--- src/rtl/imm_pkg.sv ---
// Shared types for the immediate-decode stage: format codes, opcode
// constants, the buffer-entry descriptor and a sign-extension helper.
package imm_pkg;

    typedef enum logic [2:0] {
        FMT_R   = 3'd0,
        FMT_I   = 3'd1,
        FMT_S   = 3'd2,
        FMT_B   = 3'd3,
        FMT_U   = 3'd4,
        FMT_J   = 3'd5,
        FMT_ILL = 3'd6
    } fmt_e;

    localparam logic [6:0] OPC_LOAD   = 7'b0000011;
    localparam logic [6:0] OPC_OP_IMM = 7'b0010011;
    localparam logic [6:0] OPC_JALR   = 7'b1100111;
    localparam logic [6:0] OPC_SYSTEM = 7'b1110011;
    localparam logic [6:0] OPC_STORE  = 7'b0100011;
    localparam logic [6:0] OPC_BRANCH = 7'b1100011;
    localparam logic [6:0] OPC_LUI    = 7'b0110111;
    localparam logic [6:0] OPC_AUIPC  = 7'b0010111;
    localparam logic [6:0] OPC_JAL    = 7'b1101111;
    localparam logic [6:0] OPC_OP     = 7'b0110011;

    // Width-independent part of a buffer entry; the XLEN-wide immediate
    // travels alongside it in the buffer.
    typedef struct packed {
        logic       illegal;
        fmt_e       fmt;
        logic [4:0] rd;
        logic [4:0] rs1;
        logic [4:0] rs2;
    } dec_t;

    // Sign-extend the low w bits of v to 64 bits.
    function automatic logic [63:0] sext(input logic [63:0] v, input int unsigned w);
        logic signed [63:0] t;
        t = v << (64 - w);
        return t >>> (64 - w);
    endfunction

endpackage

--- src/rtl/imm_decode_stage_if.sv ---
// Fetch-to-execute handshake bundle for imm_decode_stage.
// slave: the decode stage; master: the surrounding fetch/execute logic.
interface imm_decode_stage_if #(
    parameter int unsigned XLEN = 32
);
    import imm_pkg::*;

    logic            in_valid;
    logic            in_ready;
    logic [31:0]     in_instr;
    logic            out_valid;
    logic            out_ready;
    logic [XLEN-1:0] out_imm;
    fmt_e            out_fmt;
    logic [4:0]      out_rd;
    logic [4:0]      out_rs1;
    logic [4:0]      out_rs2;
    logic            out_illegal;

    modport slave (
        input  in_valid, in_instr, out_ready,
        output in_ready, out_valid, out_imm, out_fmt, out_rd, out_rs1, out_rs2, out_illegal
    );

    modport master (
        output in_valid, in_instr, out_ready,
        input  in_ready, out_valid, out_imm, out_fmt, out_rd, out_rs1, out_rs2, out_illegal
    );

endinterface

--- src/rtl/imm_decode_stage_extract.sv ---
// Combinational instruction classifier and immediate extractor.
// Optional macro IMM_DECODE_RVC_EN adds expansion of a subset of 16-bit
// compressed encodings; without it any non-32-bit encoding is illegal.
module imm_extract
    import imm_pkg::*;
#(
    parameter int unsigned XLEN = 32
) (
    input  logic [31:0]     instr,
    output fmt_e            fmt,
    output logic [XLEN-1:0] imm,
    output logic            illegal
);

    if (XLEN != 32 && XLEN != 64) begin : g_bad_xlen
        $error("imm_extract: XLEN must be 32 or 64");
    end

    // Format classification and immediate assembly; unknown encodings give FMT_ILL with imm 0.
    always_comb begin
        fmt = FMT_ILL;
        imm = '0;
        if (instr[1:0] == 2'b11) begin
            case (instr[6:0])
                OPC_LOAD, OPC_OP_IMM, OPC_JALR, OPC_SYSTEM: begin
                    fmt = FMT_I;
                    imm = XLEN'(sext(64'(instr[31:20]), 12));
                end
                OPC_STORE: begin
                    fmt = FMT_S;
                    imm = XLEN'(sext(64'({instr[31:25], instr[11:7]}), 12));
                end
                OPC_BRANCH: begin
                    fmt = FMT_B;
                    imm = XLEN'(sext(64'({instr[31], instr[7], instr[30:25], instr[11:8], 1'b0}), 13));
                end
                OPC_LUI, OPC_AUIPC: begin
                    fmt = FMT_U;
                    imm = XLEN'(sext(64'({instr[31:12], 12'b0}), 32));
                end
                OPC_JAL: begin
                    fmt = FMT_J;
                    imm = XLEN'(sext(64'({instr[31], instr[19:12], instr[20], instr[30:21], 1'b0}), 21));
                end
                OPC_OP: begin
                    fmt = FMT_R;
                end
                default: begin
                    fmt = FMT_ILL;
                end
            endcase
        end
`ifdef IMM_DECODE_RVC_EN
        else begin
            // Compressed: keyed on {funct3, quadrant}.
            case ({instr[15:13], instr[1:0]})
                5'b000_01, 5'b010_01: begin // C.ADDI, C.LI
                    fmt = FMT_I;
                    imm = XLEN'(sext(64'({instr[12], instr[6:2]}), 6));
                end
                5'b010_00: begin // C.LW
                    fmt = FMT_I;
                    imm = XLEN'(64'({instr[5], instr[12:10], instr[6], 2'b00}));
                end
                5'b110_00: begin // C.SW
                    fmt = FMT_S;
                    imm = XLEN'(64'({instr[5], instr[12:10], instr[6], 2'b00}));
                end
                5'b101_01: begin // C.J
                    fmt = FMT_J;
                    imm = XLEN'(sext(64'({instr[12], instr[8], instr[10:9], instr[6], instr[7],
                                          instr[2], instr[11], instr[5:3], 1'b0}), 12));
                end
                5'b110_01, 5'b111_01: begin // C.BEQZ, C.BNEZ
                    fmt = FMT_B;
                    imm = XLEN'(sext(64'({instr[12], instr[6:5], instr[2], instr[11:10],
                                          instr[4:3], 1'b0}), 9));
                end
                default: begin
                    fmt = FMT_ILL;
                end
            endcase
        end
`endif
    end

    assign illegal = (fmt == FMT_ILL);

endmodule

--- src/rtl/imm_decode_stage.sv ---
// Registered immediate-decode stage: imm_extract feeding a 2-entry skid
// buffer with valid/ready on both sides. Optional macro IMM_DECODE_RVC_EN
// (see imm_extract) enables compressed-instruction decode.
module imm_decode_stage
    import imm_pkg::*;
#(
    parameter int unsigned XLEN  = 32,
    parameter int unsigned DEPTH = 2
) (
    input logic              clk,
    input logic              reset,
    imm_decode_stage_if.slave bus
);

    if (XLEN != 32 && XLEN != 64) begin : g_bad_xlen
        $error("imm_decode_stage: XLEN must be 32 or 64");
    end
    if (DEPTH != 2) begin : g_bad_depth
        $error("imm_decode_stage: DEPTH is fixed at 2");
    end

    fmt_e            x_fmt;
    logic [XLEN-1:0] x_imm;
    logic            x_illegal;

    imm_extract #(.XLEN(XLEN)) u_extract (
        .instr   (bus.in_instr),
        .fmt     (x_fmt),
        .imm     (x_imm),
        .illegal (x_illegal)
    );

    dec_t            new_ent;
    dec_t            ent_q [2];
    dec_t            ent_d [2];
    logic [XLEN-1:0] imm_q [2];
    logic [XLEN-1:0] imm_d [2];
    logic [1:0]      count_q, count_d;
    logic            in_ready_q, in_ready_d;
    logic            push, pop;

    assign new_ent = '{illegal: x_illegal, fmt: x_fmt, rd: bus.in_instr[11:7],
                       rs1: bus.in_instr[19:15], rs2: bus.in_instr[24:20]};

    assign push = bus.in_valid && in_ready_q;
    assign pop  = (count_q != 2'd0) && bus.out_ready;

    // Buffer update: slot 0 is always the head; a pop shifts slot 1 forward.
    always_comb begin
        ent_d   = ent_q;
        imm_d   = imm_q;
        count_d = count_q;
        case ({push, pop})
            2'b10: begin
                if (count_q == 2'd0) begin
                    ent_d[0] = new_ent;
                    imm_d[0] = x_imm;
                end else begin
                    ent_d[1] = new_ent;
                    imm_d[1] = x_imm;
                end
                count_d = count_q + 2'd1;
            end
            2'b01: begin
                ent_d[0] = ent_q[1];
                imm_d[0] = imm_q[1];
                count_d  = count_q - 2'd1;
            end
            2'b11: begin
                // Occupancy unchanged; new entry lands behind whatever remains.
                if (count_q == 2'd1) begin
                    ent_d[0] = new_ent;
                    imm_d[0] = x_imm;
                end else begin
                    ent_d[0] = ent_q[1];
                    imm_d[0] = imm_q[1];
                    ent_d[1] = new_ent;
                    imm_d[1] = x_imm;
                end
            end
            default: ;
        endcase
        in_ready_d = (count_d < 2'd2);
    end

    // State registers; reset discards all buffered entries at once.
    always_ff @(posedge clk or posedge reset) begin
        if (reset) begin
            count_q    <= '0;
            in_ready_q <= 1'b1;
            for (int unsigned i = 0; i < 2; i++) begin
                ent_q[i] <= '0;
                imm_q[i] <= '0;
            end
        end else begin
            count_q    <= count_d;
            in_ready_q <= in_ready_d;
            ent_q      <= ent_d;
            imm_q      <= imm_d;
        end
    end

    assign bus.in_ready    = in_ready_q;
    assign bus.out_valid   = (count_q != 2'd0);
    assign bus.out_imm     = imm_q[0];
    assign bus.out_fmt     = ent_q[0].fmt;
    assign bus.out_rd      = ent_q[0].rd;
    assign bus.out_rs1     = ent_q[0].rs1;
    assign bus.out_rs2     = ent_q[0].rs2;
    assign bus.out_illegal = ent_q[0].illegal;

endmodule

--- src/flat_wrapper.sv ---
// flat-port wrapper written by rule: the top's interface ports become plain ports
module imm_decode_stage_flat import imm_pkg::*;
#(
    parameter int unsigned XLEN  = 32,
    parameter int unsigned DEPTH = 2
)
  (clk, reset, bus_in_valid, bus_in_instr, bus_out_ready, bus_in_ready, bus_out_valid, bus_out_imm, bus_out_fmt, bus_out_rd, bus_out_rs1, bus_out_rs2, bus_out_illegal);
  imm_decode_stage_if #(.XLEN(XLEN)) bus_i ();
  input logic clk;
  input logic reset;
  input wire logic [$bits(bus_i.in_valid)-1:0] bus_in_valid;
  input wire logic [$bits(bus_i.in_instr)-1:0] bus_in_instr;
  input wire logic [$bits(bus_i.out_ready)-1:0] bus_out_ready;
  output wire logic [$bits(bus_i.in_ready)-1:0] bus_in_ready;
  output wire logic [$bits(bus_i.out_valid)-1:0] bus_out_valid;
  output wire logic [$bits(bus_i.out_imm)-1:0] bus_out_imm;
  output wire logic [$bits(bus_i.out_fmt)-1:0] bus_out_fmt;
  output wire logic [$bits(bus_i.out_rd)-1:0] bus_out_rd;
  output wire logic [$bits(bus_i.out_rs1)-1:0] bus_out_rs1;
  output wire logic [$bits(bus_i.out_rs2)-1:0] bus_out_rs2;
  output wire logic [$bits(bus_i.out_illegal)-1:0] bus_out_illegal;
  assign bus_i.in_valid = bus_in_valid;
  assign bus_i.in_instr = bus_in_instr;
  assign bus_i.out_ready = bus_out_ready;
  assign bus_in_ready = bus_i.in_ready;
  assign bus_out_valid = bus_i.out_valid;
  assign bus_out_imm = bus_i.out_imm;
  assign bus_out_fmt = bus_i.out_fmt;
  assign bus_out_rd = bus_i.out_rd;
  assign bus_out_rs1 = bus_i.out_rs1;
  assign bus_out_rs2 = bus_i.out_rs2;
  assign bus_out_illegal = bus_i.out_illegal;
  imm_decode_stage #(.XLEN(XLEN), .DEPTH(DEPTH)) u_core (.clk(clk), .reset(reset), .bus(bus_i));
endmodule
--- config.mk ---
export PLATFORM = ihp-sg13g2
export DESIGN_NAME = imm_decode_stage_flat
export DESIGN_NICKNAME = d
export VERILOG_FILES = /design/src/rtl/imm_pkg.sv /design/src/rtl/imm_decode_stage_if.sv /design/src/rtl/imm_decode_stage_extract.sv /design/src/rtl/imm_decode_stage.sv /design/src/flat_wrapper.sv
export SDC_FILE = /design/constraint.sdc
export NUM_CORES = 1
export LEC_CHECK = 0
export ABC_AREA = 1
export BUFFER_PORTS_ARGS = -buffer_cell sg13g2_buf_2
export CAP_MARGIN = 5
export CELL_PAD_IN_SITES_DETAIL_PLACEMENT = 1
export CELL_PAD_IN_SITES_GLOBAL_PLACEMENT = 1
export CORE_MARGIN = 20
export CORE_UTILIZATION = 30
export DETAILED_ROUTE_END_ITERATION = 8
export GPL_TIMING_DRIVEN = 0
export PLACE_DENSITY_LB_ADDON = 0.1
export SKIP_CTS_REPAIR_TIMING = 1
export SLEW_MARGIN = 5
export SYNTH_ARGS = -nofsm -noshare
export SYNTH_HDL_FRONTEND = slang
export SYNTH_HIERARCHICAL = 1
export SYNTH_SLANG_ARGS = --single-unit
export TNS_END_PERCENT = 30
--- constraint.sdc ---
create_clock -name clk -period 2.9 [get_ports clk]
set_input_delay 0.145 -clock clk [delete_from_list [all_inputs] [get_ports clk]]
set_output_delay 0.145 -clock clk [all_outputs]
set_load 0.05 [all_outputs]
--- ihp-sg13g2_excerpts/config.mk ---
# Some lines of ihp-sg13g2/config.mk
# A value set with ?= is a default, which the design's own settings replace.
export DONT_USE_CELLS += \
sg13g2_lgcp_1 \
sg13g2_sighold \
sg13g2_slgcp_1 \
sg13g2_dfrbp_2
export MIN_ROUTING_LAYER    ?= Metal2
export MAX_ROUTING_LAYER    ?= Metal5
--- ihp-sg13g2_excerpts/tech.lef ---
# Some lines of ihp-sg13g2/lef/sg13g2_tech.lef
LAYER Metal2
  TYPE ROUTING ;
  DIRECTION VERTICAL ;
  PITCH 0.48 ;
  WIDTH 0.20 ;
END Metal2
LAYER Metal3
  TYPE ROUTING ;
  DIRECTION HORIZONTAL ;
  PITCH 0.42 ;
  WIDTH 0.20 ;
END Metal3
LAYER Metal4
  TYPE ROUTING ;
  DIRECTION VERTICAL ;
  PITCH 0.48 ;
  WIDTH 0.20 ;
END Metal4
LAYER Metal5
  TYPE ROUTING ;
  DIRECTION HORIZONTAL ;
  PITCH 0.42 ;
  WIDTH 0.20 ;
END Metal5
# Some lines of ihp-sg13g2/lef/sg13g2_stdcell.lef
SITE CoreSite
  CLASS CORE ;
  SIZE 0.48 BY 3.78 ;
END CoreSite
--- ihp-sg13g2_excerpts/setRC.tcl ---
# Some lines of ihp-sg13g2/setRC.tcl
# Resistance in kohm and capacitance in pF, per um of wire. Final timing uses extracted values instead.
set_layer_rc -layer Metal2 -resistance 2.53519E-03 -capacitance 1.69121E-04
set_layer_rc -layer Metal3 -resistance 1.54329E-03 -capacitance 1.82832E-04
set_layer_rc -layer Metal4 -resistance 6.31424E-04 -capacitance 1.66454E-04
set_layer_rc -layer Metal5 -resistance 6.84051E-04 -capacitance 8.57431E-05
set_wire_rc -signal -resistance 2.07259E-03 -capacitance 1.73072E-04
set_wire_rc -clock -resistance 2.48603E-03 -capacitance 1.44812E-04
--- ihp-sg13g2_excerpts/cells.lib ---
/* Excerpt of the cell library that the flow read, with its values unchanged. Cells: for some kinds
   of gate, the type with the most instances after synthesis of the first run. Some cells of the
   worst setup path after layout of the first run are included. Delay tables are given for some arcs
   of that path, cut to the rows and columns near its slews and loads. Of an arc's conditions, only
   those that set its delay on the path are kept. Everything else is left out. */
/* ihp-sg13g2/lib/sg13g2_stdcell_typ_1p20V_25C.lib */
library (sg13g2_stdcell_typ_1p20V_25C) {
  delay_model : table_lookup;
  capacitive_load_unit (1,pf);
  leakage_power_unit : "1pW";
  time_unit : "1ns";
  voltage_unit : "1V";
  nom_temperature : 25;
  nom_voltage : 1.2;
  operating_conditions (sg13g2_stdcell_typ_1p20V_25C) {
    process : 1;
    temperature : 25;
    voltage : 1.2;
  }
  lu_table_template (TIMING_DELAY_7x7ds1) {
    variable_1 : input_net_transition;
    variable_2 : total_output_net_capacitance;
  }
  cell (sg13g2_buf_1) {
    area : 7.2576;
    cell_leakage_power : 110.317;
    pin (X) {
      direction : "output";
      function : "A";
      timing () {
        related_pin : "A";
        timing_sense : positive_unate;
        timing_type : combinational;
        cell_rise (TIMING_DELAY_7x7ds1) {
          index_1 ("0.0186, 0.0966");
          index_2 ("0.039, 0.0648");
          values ( \
            "0.158891, 0.230819", \
            "0.192875, 0.26469" \
          );
        }
      }
    }
    pin (A) {
      direction : "input";
      capacitance : 0.00226339;
    }
  }
  cell (sg13g2_buf_4) {
    area : 14.5152;
    pin (X) {
      direction : "output";
      function : "A";
      timing () {
        related_pin : "A";
        timing_sense : positive_unate;
        timing_type : combinational;
        cell_rise (TIMING_DELAY_7x7ds1) {
          index_1 ("0.0186, 0.0966, 0.174, 0.3294");
          index_2 ("0.001, 0.0936");
          values ( \
            "0.0708627, 0.146472", \
            "0.112562, 0.189354", \
            "0.142069, 0.221334", \
            "0.186016, 0.270647" \
          );
        }
      }
    }
    pin (A) {
      direction : "input";
      capacitance : 0.00370215;
    }
  }
  cell (sg13g2_dfrbpq_1) {
    area : 48.9888;
    cell_leakage_power : 510.516;
    pin (Q) {
      direction : "output";
      function : "IQ";
      timing () {
        related_pin : "CLK";
        timing_sense : non_unate;
        timing_type : rising_edge;
        cell_fall (TIMING_DELAY_7x7ds1) {
          index_1 ("0.0186, 0.0966");
          index_2 ("0.0234, 0.039, 0.0648");
          values ( \
            "0.209118, 0.243731, 0.300859", \
            "0.246853, 0.281603, 0.338701" \
          );
        }
      }
    }
    pin (CLK) {
      direction : "input";
      capacitance : 0.00276968;
    }
    pin (D) {
      direction : "input";
      capacitance : 0.00141962;
    }
    pin (RESET_B) {
      direction : "input";
      capacitance : 0.00508666;
    }
    ff (IQ,IQN) {
      clear : "RESET_B'";
      clocked_on : "CLK";
      next_state : "D";
    }
  }
  cell (sg13g2_inv_1) {
    area : 5.4432;
    cell_leakage_power : 63.0032;
    pin (Y) {
      direction : "output";
      function : "!(A)";
      timing () {
        related_pin : "A";
        timing_sense : negative_unate;
        timing_type : combinational;
        cell_rise (TIMING_DELAY_7x7ds1) {
          index_1 ("0.0186, 0.0966, 0.174");
          index_2 ("0.001, 0.0234");
          values ( \
            "0.0205647, 0.0848969", \
            "0.0398334, 0.127379", \
            "0.0494593, 0.16103" \
          );
        }
      }
    }
    pin (A) {
      direction : "input";
      capacitance : 0.00286745;
    }
  }
  cell (sg13g2_mux2_1) {
    area : 18.144;
    cell_leakage_power : 246.339;
    pin (X) {
      direction : "output";
      function : "(!S*A0)+(S*A1)";
      timing () {
        related_pin : "S";
        timing_sense : negative_unate;
        timing_type : combinational;
        when : "(A0 * !A1)";
        cell_fall (TIMING_DELAY_7x7ds1) {
          index_1 ("0.174, 0.3294");
          index_2 ("0.001, 0.0234");
          values ( \
            "0.193266, 0.259153", \
            "0.223782, 0.289763" \
          );
        }
      }
    }
    pin (A0) {
      direction : "input";
      capacitance : 0.00278055;
    }
    pin (A1) {
      direction : "input";
      capacitance : 0.00288461;
    }
    pin (S) {
      direction : "input";
      capacitance : 0.00505031;
    }
  }
  cell (sg13g2_nand2_1) {
    area : 7.2576;
    cell_leakage_power : 81.2456;
    pin (Y) {
      direction : "output";
      function : "!(A*B)";
      timing () {
        related_pin : "A";
        timing_sense : negative_unate;
        timing_type : combinational;
        cell_rise (TIMING_DELAY_7x7ds1) {
          index_1 ("0.0186, 0.0966, 0.174");
          index_2 ("0.001, 0.0234");
          values ( \
            "0.022718, 0.0868603", \
            "0.0437056, 0.129513", \
            "0.0541793, 0.163308" \
          );
        }
      }
      timing () {
        related_pin : "B";
        timing_sense : negative_unate;
        timing_type : combinational;
        cell_fall (TIMING_DELAY_7x7ds1) {
          index_1 ("0.0186, 0.0966");
          index_2 ("0.001, 0.0234, 0.039");
          values ( \
            "0.0350609, 0.128175, 0.191859", \
            "0.0596944, 0.16506, 0.229528" \
          );
        }
      }
    }
    pin (A) {
      direction : "input";
      capacitance : 0.00288593;
    }
    pin (B) {
      direction : "input";
      capacitance : 0.00297812;
    }
  }
}
**The excerpt's cells in the synthesized netlist of the first run**

Instances and area:

| cell | number | total area (um2) |
|---|---|---|
| nand2_1 | 153 | 1,110.4 |
| dfrbpq_1 | 105 | 5,143.8 |
| inv_1 | 66 | 359.3 |
| buf_1 | 53 | 384.7 |
| mux2_1 | 38 | 689.5 |
| buf_4 | 4 | 58.1 |
| other types (17) | 208 | 1,993.9 |
| total | 627 | 9,739.6 |

**Worst setup path after layout of the first run, arc by arc**

Loads are pin plus wire capacitance. Wire resistance can move a delay away from a plain table lookup.

- Path type: reg2reg
- Clock arrival at the launching flip-flop: 0.2951 ns

Arc by arc:

| cell | pins | transitions | input wire delay (ns) | slew at the input (ns) | fanout | load capacitance (pF) | arc delay (ns) | arrival at the output (ns) |
|---|---|---|---|---|---|---|---|---|
| dfrbpq_1 | CLK to Q | rise to fall | 0.0000 | 0.0311 | 6 | 0.0255 | 0.2196 | 0.5148 |
| inv_1 | A to Y | fall to rise | 0.0002 | 0.0840 | 3 | 0.0136 | 0.0839 | 0.5989 |
| nand2_1 | B to Y | rise to fall | 0.0001 | 0.0728 | 1 | 0.0046 | 0.0686 | 0.6677 |
| nand2_1 | A to Y | fall to rise | 0.0000 | 0.0458 | 3 | 0.0165 | 0.0794 | 0.7471 |
| buf_4 | A to X | rise to rise | 0.0004 | 0.0828 | 3 | 0.0229 | 0.1232 | 0.8706 |
| buf_1 | A to X | rise to rise | 0.0001 | 0.0408 | 8 | 0.0573 | 0.2190 | 1.0898 |
| buf_4 | A to X | rise to rise | 0.0015 | 0.2375 | 3 | 0.0223 | 0.1787 | 1.2700 |
| buf_1 | A to X | rise to rise | 0.0001 | 0.0475 | 8 | 0.0615 | 0.2337 | 1.5037 |
| mux2_1 | S to X | rise to fall | 0.0009 | 0.2545 | 1 | 0.0119 | 0.2411 | 1.7457 |

- Data arrival time: 1.7460 ns
- Data required time: 3.0872 ns
- Slack: 1.3412 ns

==> metrics.txt, run 1 <==
# TYPE chip_impl_metric gauge
chip_impl_metric{name="syn_area_per_cell",unit="µm²"} 15.5
chip_impl_metric{name="area.sequential",unit="µm²"} 5140
chip_impl_info{name="violated_checks",value="fanout limit"} 1
chip_impl_metric{name="share_of_the_core_filled_with_cells_in_the_final_layout",unit="%"} 37.3
chip_impl_info{name="holdCritPathClass",value="in2reg"} 1
chip_impl_metric{name="drv_slew",unit=""} 0
chip_impl_metric{name="fanout_violations",unit=""} 1
chip_impl_metric{name="multi_input_area",unit="µm²"} 3450
chip_impl_metric{name="yosys_warnings",unit=""} 5
chip_impl_metric{name="first_global_vias",unit=""} 5122
chip_impl_info{name="run_status",value="complete, but fails checks"} 1
chip_impl_metric{name="die_height",unit="µm"} 220
chip_impl_metric{name="grt_antenna_before_repair",unit=""} 0
chip_impl_info{name="synth.top_cells.by_area",value="sg13g2_dfrbpq_1 53%, sg13g2_nand2_1 11%, sg13g2_nand3_1 10%"} 1
chip_impl_metric{name="layout_min_cycle_time",unit="ns"} 1.56
chip_impl_metric{name="achievable-frequency",unit="MHz"} 642
chip_impl_metric{name="routed-wl-metal4",unit="µm"} 119
chip_impl_metric{name="finalSetupViolCount",unit=""} 0
chip_impl_metric{name="worst_vdd_drop",unit="µV"} 4110
chip_impl_metric{name="placement_rows",unit=""} 46
chip_impl_metric{name="routedWlPerCell",unit="µm"} 32.2
chip_impl_metric{name="post-route-period-util",unit="%"} 53.8
chip_impl_metric{name="core_area",unit="µm²"} 31300
chip_impl_metric{name="area_growth_syn_to_layout",unit="%"} 19.9
chip_impl_metric{name="floorplan.die_area",unit="µm²"} 48500
chip_impl_metric{name="arrival",unit="ns"} 1.75
chip_impl_info{name="cpMaxStageDelayCell",value="sg13g2_mux2_1"} 1
chip_impl_info{name="synth_most_common_cell",value="sg13g2_nand2_1"} 1
chip_impl_info{name="clock-root-buffer",value="sg13g2_buf_8"} 1
chip_impl_metric{name="drt_first_pass_iters",unit=""} 4
chip_impl_metric{name="critical_path.max_fanout",unit=""} 8
chip_impl_info{name="clock_tree_from_tritoncts",value="done"} 1
chip_impl_metric{name="n_fill_cell",unit=""} 2226
chip_impl_metric{name="layout_cell_share_with_drive_strength_beyond_1",unit="%"} 19.4
chip_impl_metric{name="cts-root-to-sink-buffers",unit=""} 2
chip_impl_metric{name="synthesized_netlist_net_count",unit=""} 663
chip_impl_metric{name="final.setup.worst_slack",unit="ns"} 1.34
chip_impl_metric{name="gp_congestion",unit=""} 0.502
chip_impl_metric{name="cpPeakStageDelay",unit="ns"} 0.24
chip_impl_metric{name="syn_inst",unit=""} 627
chip_impl_metric{name="dieWidth",unit="µm"} 220
chip_impl_metric{name="cap_violations",unit=""} 0
chip_impl_metric{name="max_slew.worst_pin.slew",unit="ns"} 0.308
chip_impl_metric{name="clkLatencyLatePin",unit="ns"} 0.31
chip_impl_metric{name="synthesized_cell_area",unit="µm²"} 9740
chip_impl_metric{name="sequential_area_share_after_synthesis",unit="%"} 52.8
chip_impl_metric{name="grt_start_max_net_pins",unit=""} 17
chip_impl_metric{name="cts_num_sinks",unit=""} 105
chip_impl_metric{name="wire_length_of_the_first_global_routing_pass",unit="mm"} 37.8
chip_impl_metric{name="drt_first_iter_violations",unit=""} 190
chip_impl_metric{name="synth_cell_types",unit=""} 23
chip_impl_metric{name="clock_skew",unit="ns"} 0.0185
chip_impl_metric{name="power.density",unit="nW/µm²"} 500
chip_impl_info{name="yosysTopAreaCell",value="sg13g2_dfrbpq_1"} 1
chip_impl_metric{name="detailedPlacementHpwl",unit="mm"} 20.5
chip_impl_metric{name="timing.critical_path.buf_inv",unit=""} 5
chip_impl_info{name="grt_setup_unrepaired",value="no"} 1
chip_impl_metric{name="start_util",unit="%"} 31.1
chip_impl_metric{name="layout.nets",unit=""} 818
chip_impl_metric{name="buffer_ports.inserted",unit=""} 88
chip_impl_metric{name="well_taps",unit=""} 0
chip_impl_metric{name="final_antenna_net_count",unit=""} 0
chip_impl_info{name="synth_common_cells",value="153 x sg13g2_nand2_1, 107 x sg13g2_nand3_1, 105 x sg13g2_dfrbpq_1"} 1
chip_impl_metric{name="grt_util_all_layers",unit="%"} 7.09
chip_impl_metric{name="cts-htree-levels",unit=""} 4
chip_impl_metric{name="report.power.total",unit="µW"} 5840
chip_impl_info{name="crit_path_cell_trace",value="inv_1, nand2_1, nand2_1, buf_4, buf_1, buf_4, buf_1, mux2_1"} 1
chip_impl_metric{name="remaining_drc_errors",unit=""} 0
chip_impl_info{name="synth_top_flop_cell",value="sg13g2_dfrbpq_1"} 1
chip_impl_metric{name="yosysTopAreaCellShare",unit="%"} 52.8
chip_impl_metric{name="leakage",unit="µW"} 1.23
chip_impl_metric{name="vias_per_cell",unit=""} 5.82
chip_impl_metric{name="grt_overflow_total",unit=""} 0
chip_impl_metric{name="route.layer.metal2.wl",unit="mm"} 13.7
chip_impl_metric{name="ioPinCount",unit=""} 89
chip_impl_metric{name="route.vias.total",unit=""} 4580
chip_impl_metric{name="ffs_latches_synth",unit=""} 105
chip_impl_metric{name="hold_viol_final",unit=""} 0
chip_impl_metric{name="cts_made_buffers",unit=""} 17
chip_impl_info{name="critPathTopFamily",value="buffers and inverters"} 1
chip_impl_info{name="setup.worst_path.end_class",value="flop"} 1
chip_impl_metric{name="place_worst_setup_slack",unit="ns"} 1.28
chip_impl_metric{name="metal3RoutedLength",unit="mm"} 11.5
chip_impl_info{name="top_layer",value="Metal4"} 1
chip_impl_metric{name="slew_headroom",unit="%"} 87.7
chip_impl_metric{name="clk_pin_slew",unit="ns"} 0.03
chip_impl_metric{name="num_antenna_cells",unit=""} 0
chip_impl_metric{name="hold_slack",unit="ns"} 0.0557
chip_impl_metric{name="totalWireLength",unit="mm"} 25.3
chip_impl_info{name="worstSetupPathType",value="reg2reg"} 1
chip_impl_info{name="setup.worst_path.start_class",value="flop"} 1
chip_impl_metric{name="setup_total_negative_slack",unit="ns"} 0
chip_impl_metric{name="timing.critical_path.required",unit="ns"} 3.09
worst reg2reg max path: stages (launching register included):
cell and delay, ns:
sg13g2_dfrbpq_1 0.22, sg13g2_inv_1 0.08, sg13g2_nand2_1 0.07, sg13g2_nand2_1 0.08
sg13g2_buf_4 0.12, sg13g2_buf_1 0.22, sg13g2_buf_4 0.18, sg13g2_buf_1 0.23
sg13g2_mux2_1 0.24
cell usage in the layout, fill, tap and decap left out, drive strengths merged:
master	synthesis	final
mux2	38	38
nand2	160	160
nand3	107	107
o21ai	38	38
dfrbpq	105	105
inv	70	77
buf	83	236
a22oi	3	3
xor2	1	1
and2	2	2
nor2	12	12
nor2b	2	2
nor3	4	4
a21oi	2	2
logic make-up after synthesis:
kind of cell	Yosys count	share of synthesized area, %
xor gates and xnor gates	1	0.149
and+or+nand+nor	287	24.2
muxes	38	7.08
DFF	105	52.8
AOI/OAI and AO/OA	43	4.06
buffers and inverters	153	11.7
power breakdown:
part           switching (µW)  internal, µW
registers                 145          2590
clock network             438           834
logic                    1170           669
flip-flops by register name, indices dropped and copies added (netlist names):
signal	count
u_core/count_q	2
u_core/bus.out_rs2	5
u_core/ent_q	19
u_core/bus.out_rd	5
u_core/bus.out_rs1	5
u_core/bus.out_imm	32
u_core/imm_q	32
u_core/bus.in_ready	1
u_core/bus.out_fmt	3
u_core/bus.out_illegal	1
layout make-up:
cell class / instances / area share (%)
buffer: 83 / 6.43
inverter: 70 / 3.36
multi-input combinational: 369 / 29.6
clock inverter: 7 / 0.326
sequential: 105 / 44.1
clock buffer: 17 / 6.42
timing repair buffer: 136 / 9.82
per-stage QoR:
step / instances / instance area (µm²)
3_5_place_dp: 763 / 10900
4_1_cts: 787 / 11700
5_1_grt: 787 / 11700
6_report: 787 / 11700
2_1_floorplan: 627 / 9740
3_3_place_gp: 715 / 10500
final timing paths:
kind | start | to | slack, ns | cells after the start
min reg2reg | u_core/bus.out_imm[10] | u_core/bus.out_imm[10] | 0.29 | 2
min in group asynchronous | reset | u_core/ent_q[11] | 0.32 | 3
max | u_core/count_q[1] | u_core/imm_q[7] | 1.34 | 8
min | bus_in_instr[16] | u_core/bus.out_rs1[1] | 0.06 | 3
max reg2reg | u_core/count_q[1] | u_core/imm_q[7] | 1.34 | 8
max in group asynchronous | reset | u_core/bus.out_imm[6] | 1.81 | 6
layer usage:
metal | global-route usage [%] | up-vias
Metal1 | - | 2364
Metal2 | 17.5 | 2187
Metal3 | 11.5 | 29
Metal4 | 0.0731 | 0
Metal5 | 0 | -
Note: power is estimated with default switching activity, not from simulation.
==> run 2: changes to the inputs <==
==> constraint.sdc (replaced) <==
create_clock -name clk -period 1.6 [get_ports clk]
set_input_delay 0.08 -clock clk [delete_from_list [all_inputs] [get_ports clk]]
set_output_delay 0.08 -clock clk [all_outputs]
set_load 0.05 [all_outputs]
==> metrics.txt, run 2 (same netlist as run 1, synthesis figures left out) <==
# TYPE chip_impl_metric gauge
chip_impl_metric{name="cts-htree-levels",unit=""} 4
chip_impl_metric{name="fanout_violations",unit=""} 1
chip_impl_metric{name="detailedPlacementHpwl",unit="mm"} 20.4
chip_impl_info{name="worst_r2r_startpoint",value="u_core/count_q[1]"} 1
chip_impl_metric{name="clkLatencyLatePin",unit="ns"} 0.31
chip_impl_metric{name="timing.critical_path.required",unit="ns"} 1.79
chip_impl_metric{name="wire_length_of_the_first_global_routing_pass",unit="mm"} 38.0
chip_impl_metric{name="grt_overflow_total",unit=""} 0
chip_impl_metric{name="first_global_vias",unit=""} 5097
chip_impl_metric{name="postLayoutCellArea",unit="µm²"} 11800
chip_impl_metric{name="floorplan.die_area",unit="µm²"} 48500
chip_impl_metric{name="totalWireLength",unit="mm"} 25.6
chip_impl_info{name="violated_checks",value="fanout limit"} 1
chip_impl_info{name="worst_r2r_endpoint",value="u_core/imm_q[7]"} 1
chip_impl_metric{name="p_comb_share",unit="%"} 31.5
chip_impl_metric{name="arrival",unit="ns"} 1.66
chip_impl_metric{name="drt_first_pass_iters",unit=""} 4
chip_impl_metric{name="worst_vdd_drop",unit="µV"} 8040
chip_impl_info{name="holdCritPathClass",value="in2reg"} 1
chip_impl_metric{name="vias_per_cell",unit=""} 5.72
chip_impl_metric{name="n_fill_cell",unit=""} 2242
chip_impl_info{name="most_frequent_standard_cell_in_the_layout_excluding_fill_and_tap_cells",value="sg13g2_nand2_1"} 1
chip_impl_metric{name="gp_congestion",unit=""} 0.504
chip_impl_metric{name="finalSetupViolCount",unit=""} 0
chip_impl_info{name="most_used_cells_in_the_layout_excluding_fill_and_tap_cells",value="153 x sg13g2_nand2_1, 112 x sg13g2_buf_2, 107 x sg13g2_nand3_1, 105 x sg13g2_dfrbpq_1, 99 x sg13g2_buf_1"} 1
chip_impl_metric{name="grt_util_all_layers",unit="%"} 7.21
chip_impl_metric{name="cap_violations",unit=""} 0
chip_impl_metric{name="well_taps",unit=""} 0
chip_impl_metric{name="ioPinCount",unit=""} 89
chip_impl_info{name="endpoint",value="u_core/imm_q[7]"} 1
chip_impl_info{name="clock_tree_from_tritoncts",value="done"} 1
chip_impl_metric{name="remaining_drc_errors",unit=""} 0
chip_impl_metric{name="critical_path.max_fanout",unit=""} 8
chip_impl_metric{name="route.vias.total",unit=""} 4557
chip_impl_metric{name="routedWlPerCell",unit="µm"} 32.1
chip_impl_metric{name="setup_total_negative_slack",unit="ns"} 0
chip_impl_metric{name="clkPwrFrac",unit="%"} 21.8
chip_impl_metric{name="placement_rows",unit=""} 46
chip_impl_metric{name="leakage",unit="µW"} 1.22
chip_impl_metric{name="reg2regPathDepth",unit=""} 8
chip_impl_metric{name="final_antenna_net_count",unit=""} 0
chip_impl_metric{name="clock_skew",unit="ns"} 0.00495
chip_impl_metric{name="reg2reg_slack",unit="ns"} 0.13
chip_impl_metric{name="max_slew.worst_pin.slew",unit="ns"} 0.330
chip_impl_metric{name="cts-root-to-sink-buffers",unit=""} 2
chip_impl_metric{name="report.power.total",unit="µW"} 10600
chip_impl_metric{name="final.setup.worst_slack",unit="ns"} 0.132
chip_impl_metric{name="core_area",unit="µm²"} 31300
chip_impl_info{name="clock-root-buffer",value="sg13g2_buf_8"} 1
chip_impl_info{name="run_status",value="complete, but fails checks"} 1
chip_impl_metric{name="cts_num_sinks",unit=""} 105
chip_impl_metric{name="net-switching-power",unit="µW"} 3200
chip_impl_metric{name="layout.nets",unit=""} 828
chip_impl_metric{name="layout_cell_share_with_drive_strength_beyond_1",unit="%"} 19.7
chip_impl_metric{name="dieWidth",unit="µm"} 220
chip_impl_metric{name="grt_antenna_before_repair",unit=""} 0
chip_impl_metric{name="clk_pin_slew",unit="ns"} 0.03
chip_impl_metric{name="area_growth_syn_to_layout",unit="%"} 21.5
chip_impl_metric{name="layout_min_cycle_time",unit="ns"} 1.47
chip_impl_metric{name="placement.cell_area",unit="µm²"} 10900
chip_impl_metric{name="num_antenna_cells",unit=""} 0
chip_impl_info{name="setup.worst_path.start_class",value="flop"} 1
chip_impl_metric{name="start_util",unit="%"} 31.1
chip_impl_metric{name="grt_start_max_net_pins",unit=""} 17
chip_impl_metric{name="hold_viol_final",unit=""} 0
chip_impl_metric{name="die_height",unit="µm"} 220
chip_impl_info{name="worstSetupPathType",value="reg2reg"} 1
chip_impl_info{name="grt_setup_unrepaired",value="no"} 1
chip_impl_metric{name="share_of_the_core_filled_with_cells_in_the_final_layout",unit="%"} 37.8
chip_impl_metric{name="power.density",unit="nW/µm²"} 898
chip_impl_info{name="setup.worst_path.end_class",value="flop"} 1
chip_impl_metric{name="slew_headroom",unit="%"} 86.9
chip_impl_metric{name="power.internal",unit="µW"} 7430
chip_impl_metric{name="buffer_ports.inserted",unit=""} 88
chip_impl_metric{name="achievable-frequency",unit="MHz"} 681
chip_impl_metric{name="place_worst_setup_slack",unit="ns"} 0.00396
chip_impl_metric{name="drt_first_iter_violations",unit=""} 184
chip_impl_metric{name="netSwitchingFraction",unit="%"} 30.1
chip_impl_info{name="worst_setup_path_startpoint",value="u_core/count_q[1]"} 1
chip_impl_metric{name="seq_power_share",unit="%"} 46.6
chip_impl_metric{name="drv_slew",unit=""} 0
chip_impl_metric{name="post-route-period-util",unit="%"} 91.7
chip_impl_metric{name="cts_made_buffers",unit=""} 17
[run 2: cell count changes in the layout (fill, tap and decap cells not counted), sizes merged]
cell,before,now
dlygate4sd3,0,9
buf,236,237
[run 2: power by group through the flow]
stage          logic, µW  registers, µW  clock network, µW
2_1_floorplan       2290           4920                  0
3_3_place_gp        3200           4980                  0
3_5_place_dp        3410           5000                  0
4_1_cts             3420           4970               2370
5_1_grt             3680           5020               2460
6_report            3350           4960               2320
[run 2: worst max-delay path, stage by stage (launching register included)]
cell,delay (ns)
sg13g2_dfrbpq_1,0.22
sg13g2_inv_1,0.09
sg13g2_nand2_1,0.08
sg13g2_nand2_1,0.08
sg13g2_buf_4,0.13
sg13g2_buf_2,0.16
sg13g2_buf_4,0.14
sg13g2_buf_1,0.22
sg13g2_mux2_1,0.22
[run 2: per-stage QoR]
stage / hold WS [ns] / cells
after detailed placement: 0.285 / 764
after CTS: -0.0374 / 788
after global routing: 0.00571 / 797
after floorplan: 0.203 / 627
after global placement: 0.280 / 715
final: 0.00202 / 797
[run 2: layout make-up]
class	count	area (µm²)	area share, %
buffer	83	751	6.35
clock buffer	17	749	6.33
clock inverter	7	38.1	0.322
inverter	70	394	3.33
multi-input combinational	369	3450	29.2
sequential	105	5140	43.5
timing repair buffer	146	1310	11.0
[run 2: worst min path at each step]
stage	from	endpoint	slack [ns]	cells after the start
2_1_floorplan	bus_in_instr[7]	u_core/ent_q[10]	0.20	2
3_3_place_gp	u_core/imm_q[4]	u_core/imm_q[4]	0.28	2
3_5_place_dp	u_core/bus.out_imm[10]	u_core/bus.out_imm[10]	0.28	2
4_1_cts	bus_in_instr[15]	u_core/ent_q[5]	-0.04	2
5_1_grt	bus_in_instr[20]	u_core/ent_q[0]	0.006	2
6_report	bus_in_instr[7]	u_core/ent_q[10]	0.002	3
[run 2: metal layers]
| metal | vias up | part of all wire [%] | GRT usage (%) | routed length, µm |
|---|---|---|---|---|
| Metal1 | 2385 | - | - | - |
| Metal2 | 2132 | 54 | 17.6 | 13700 |
| Metal3 | 37 | 45 | 11.8 | 11600 |
| Metal4 | 3 | 1.2 | 0.146 | 298 |
| Metal5 | - | 0.012 | 0 | 3 |
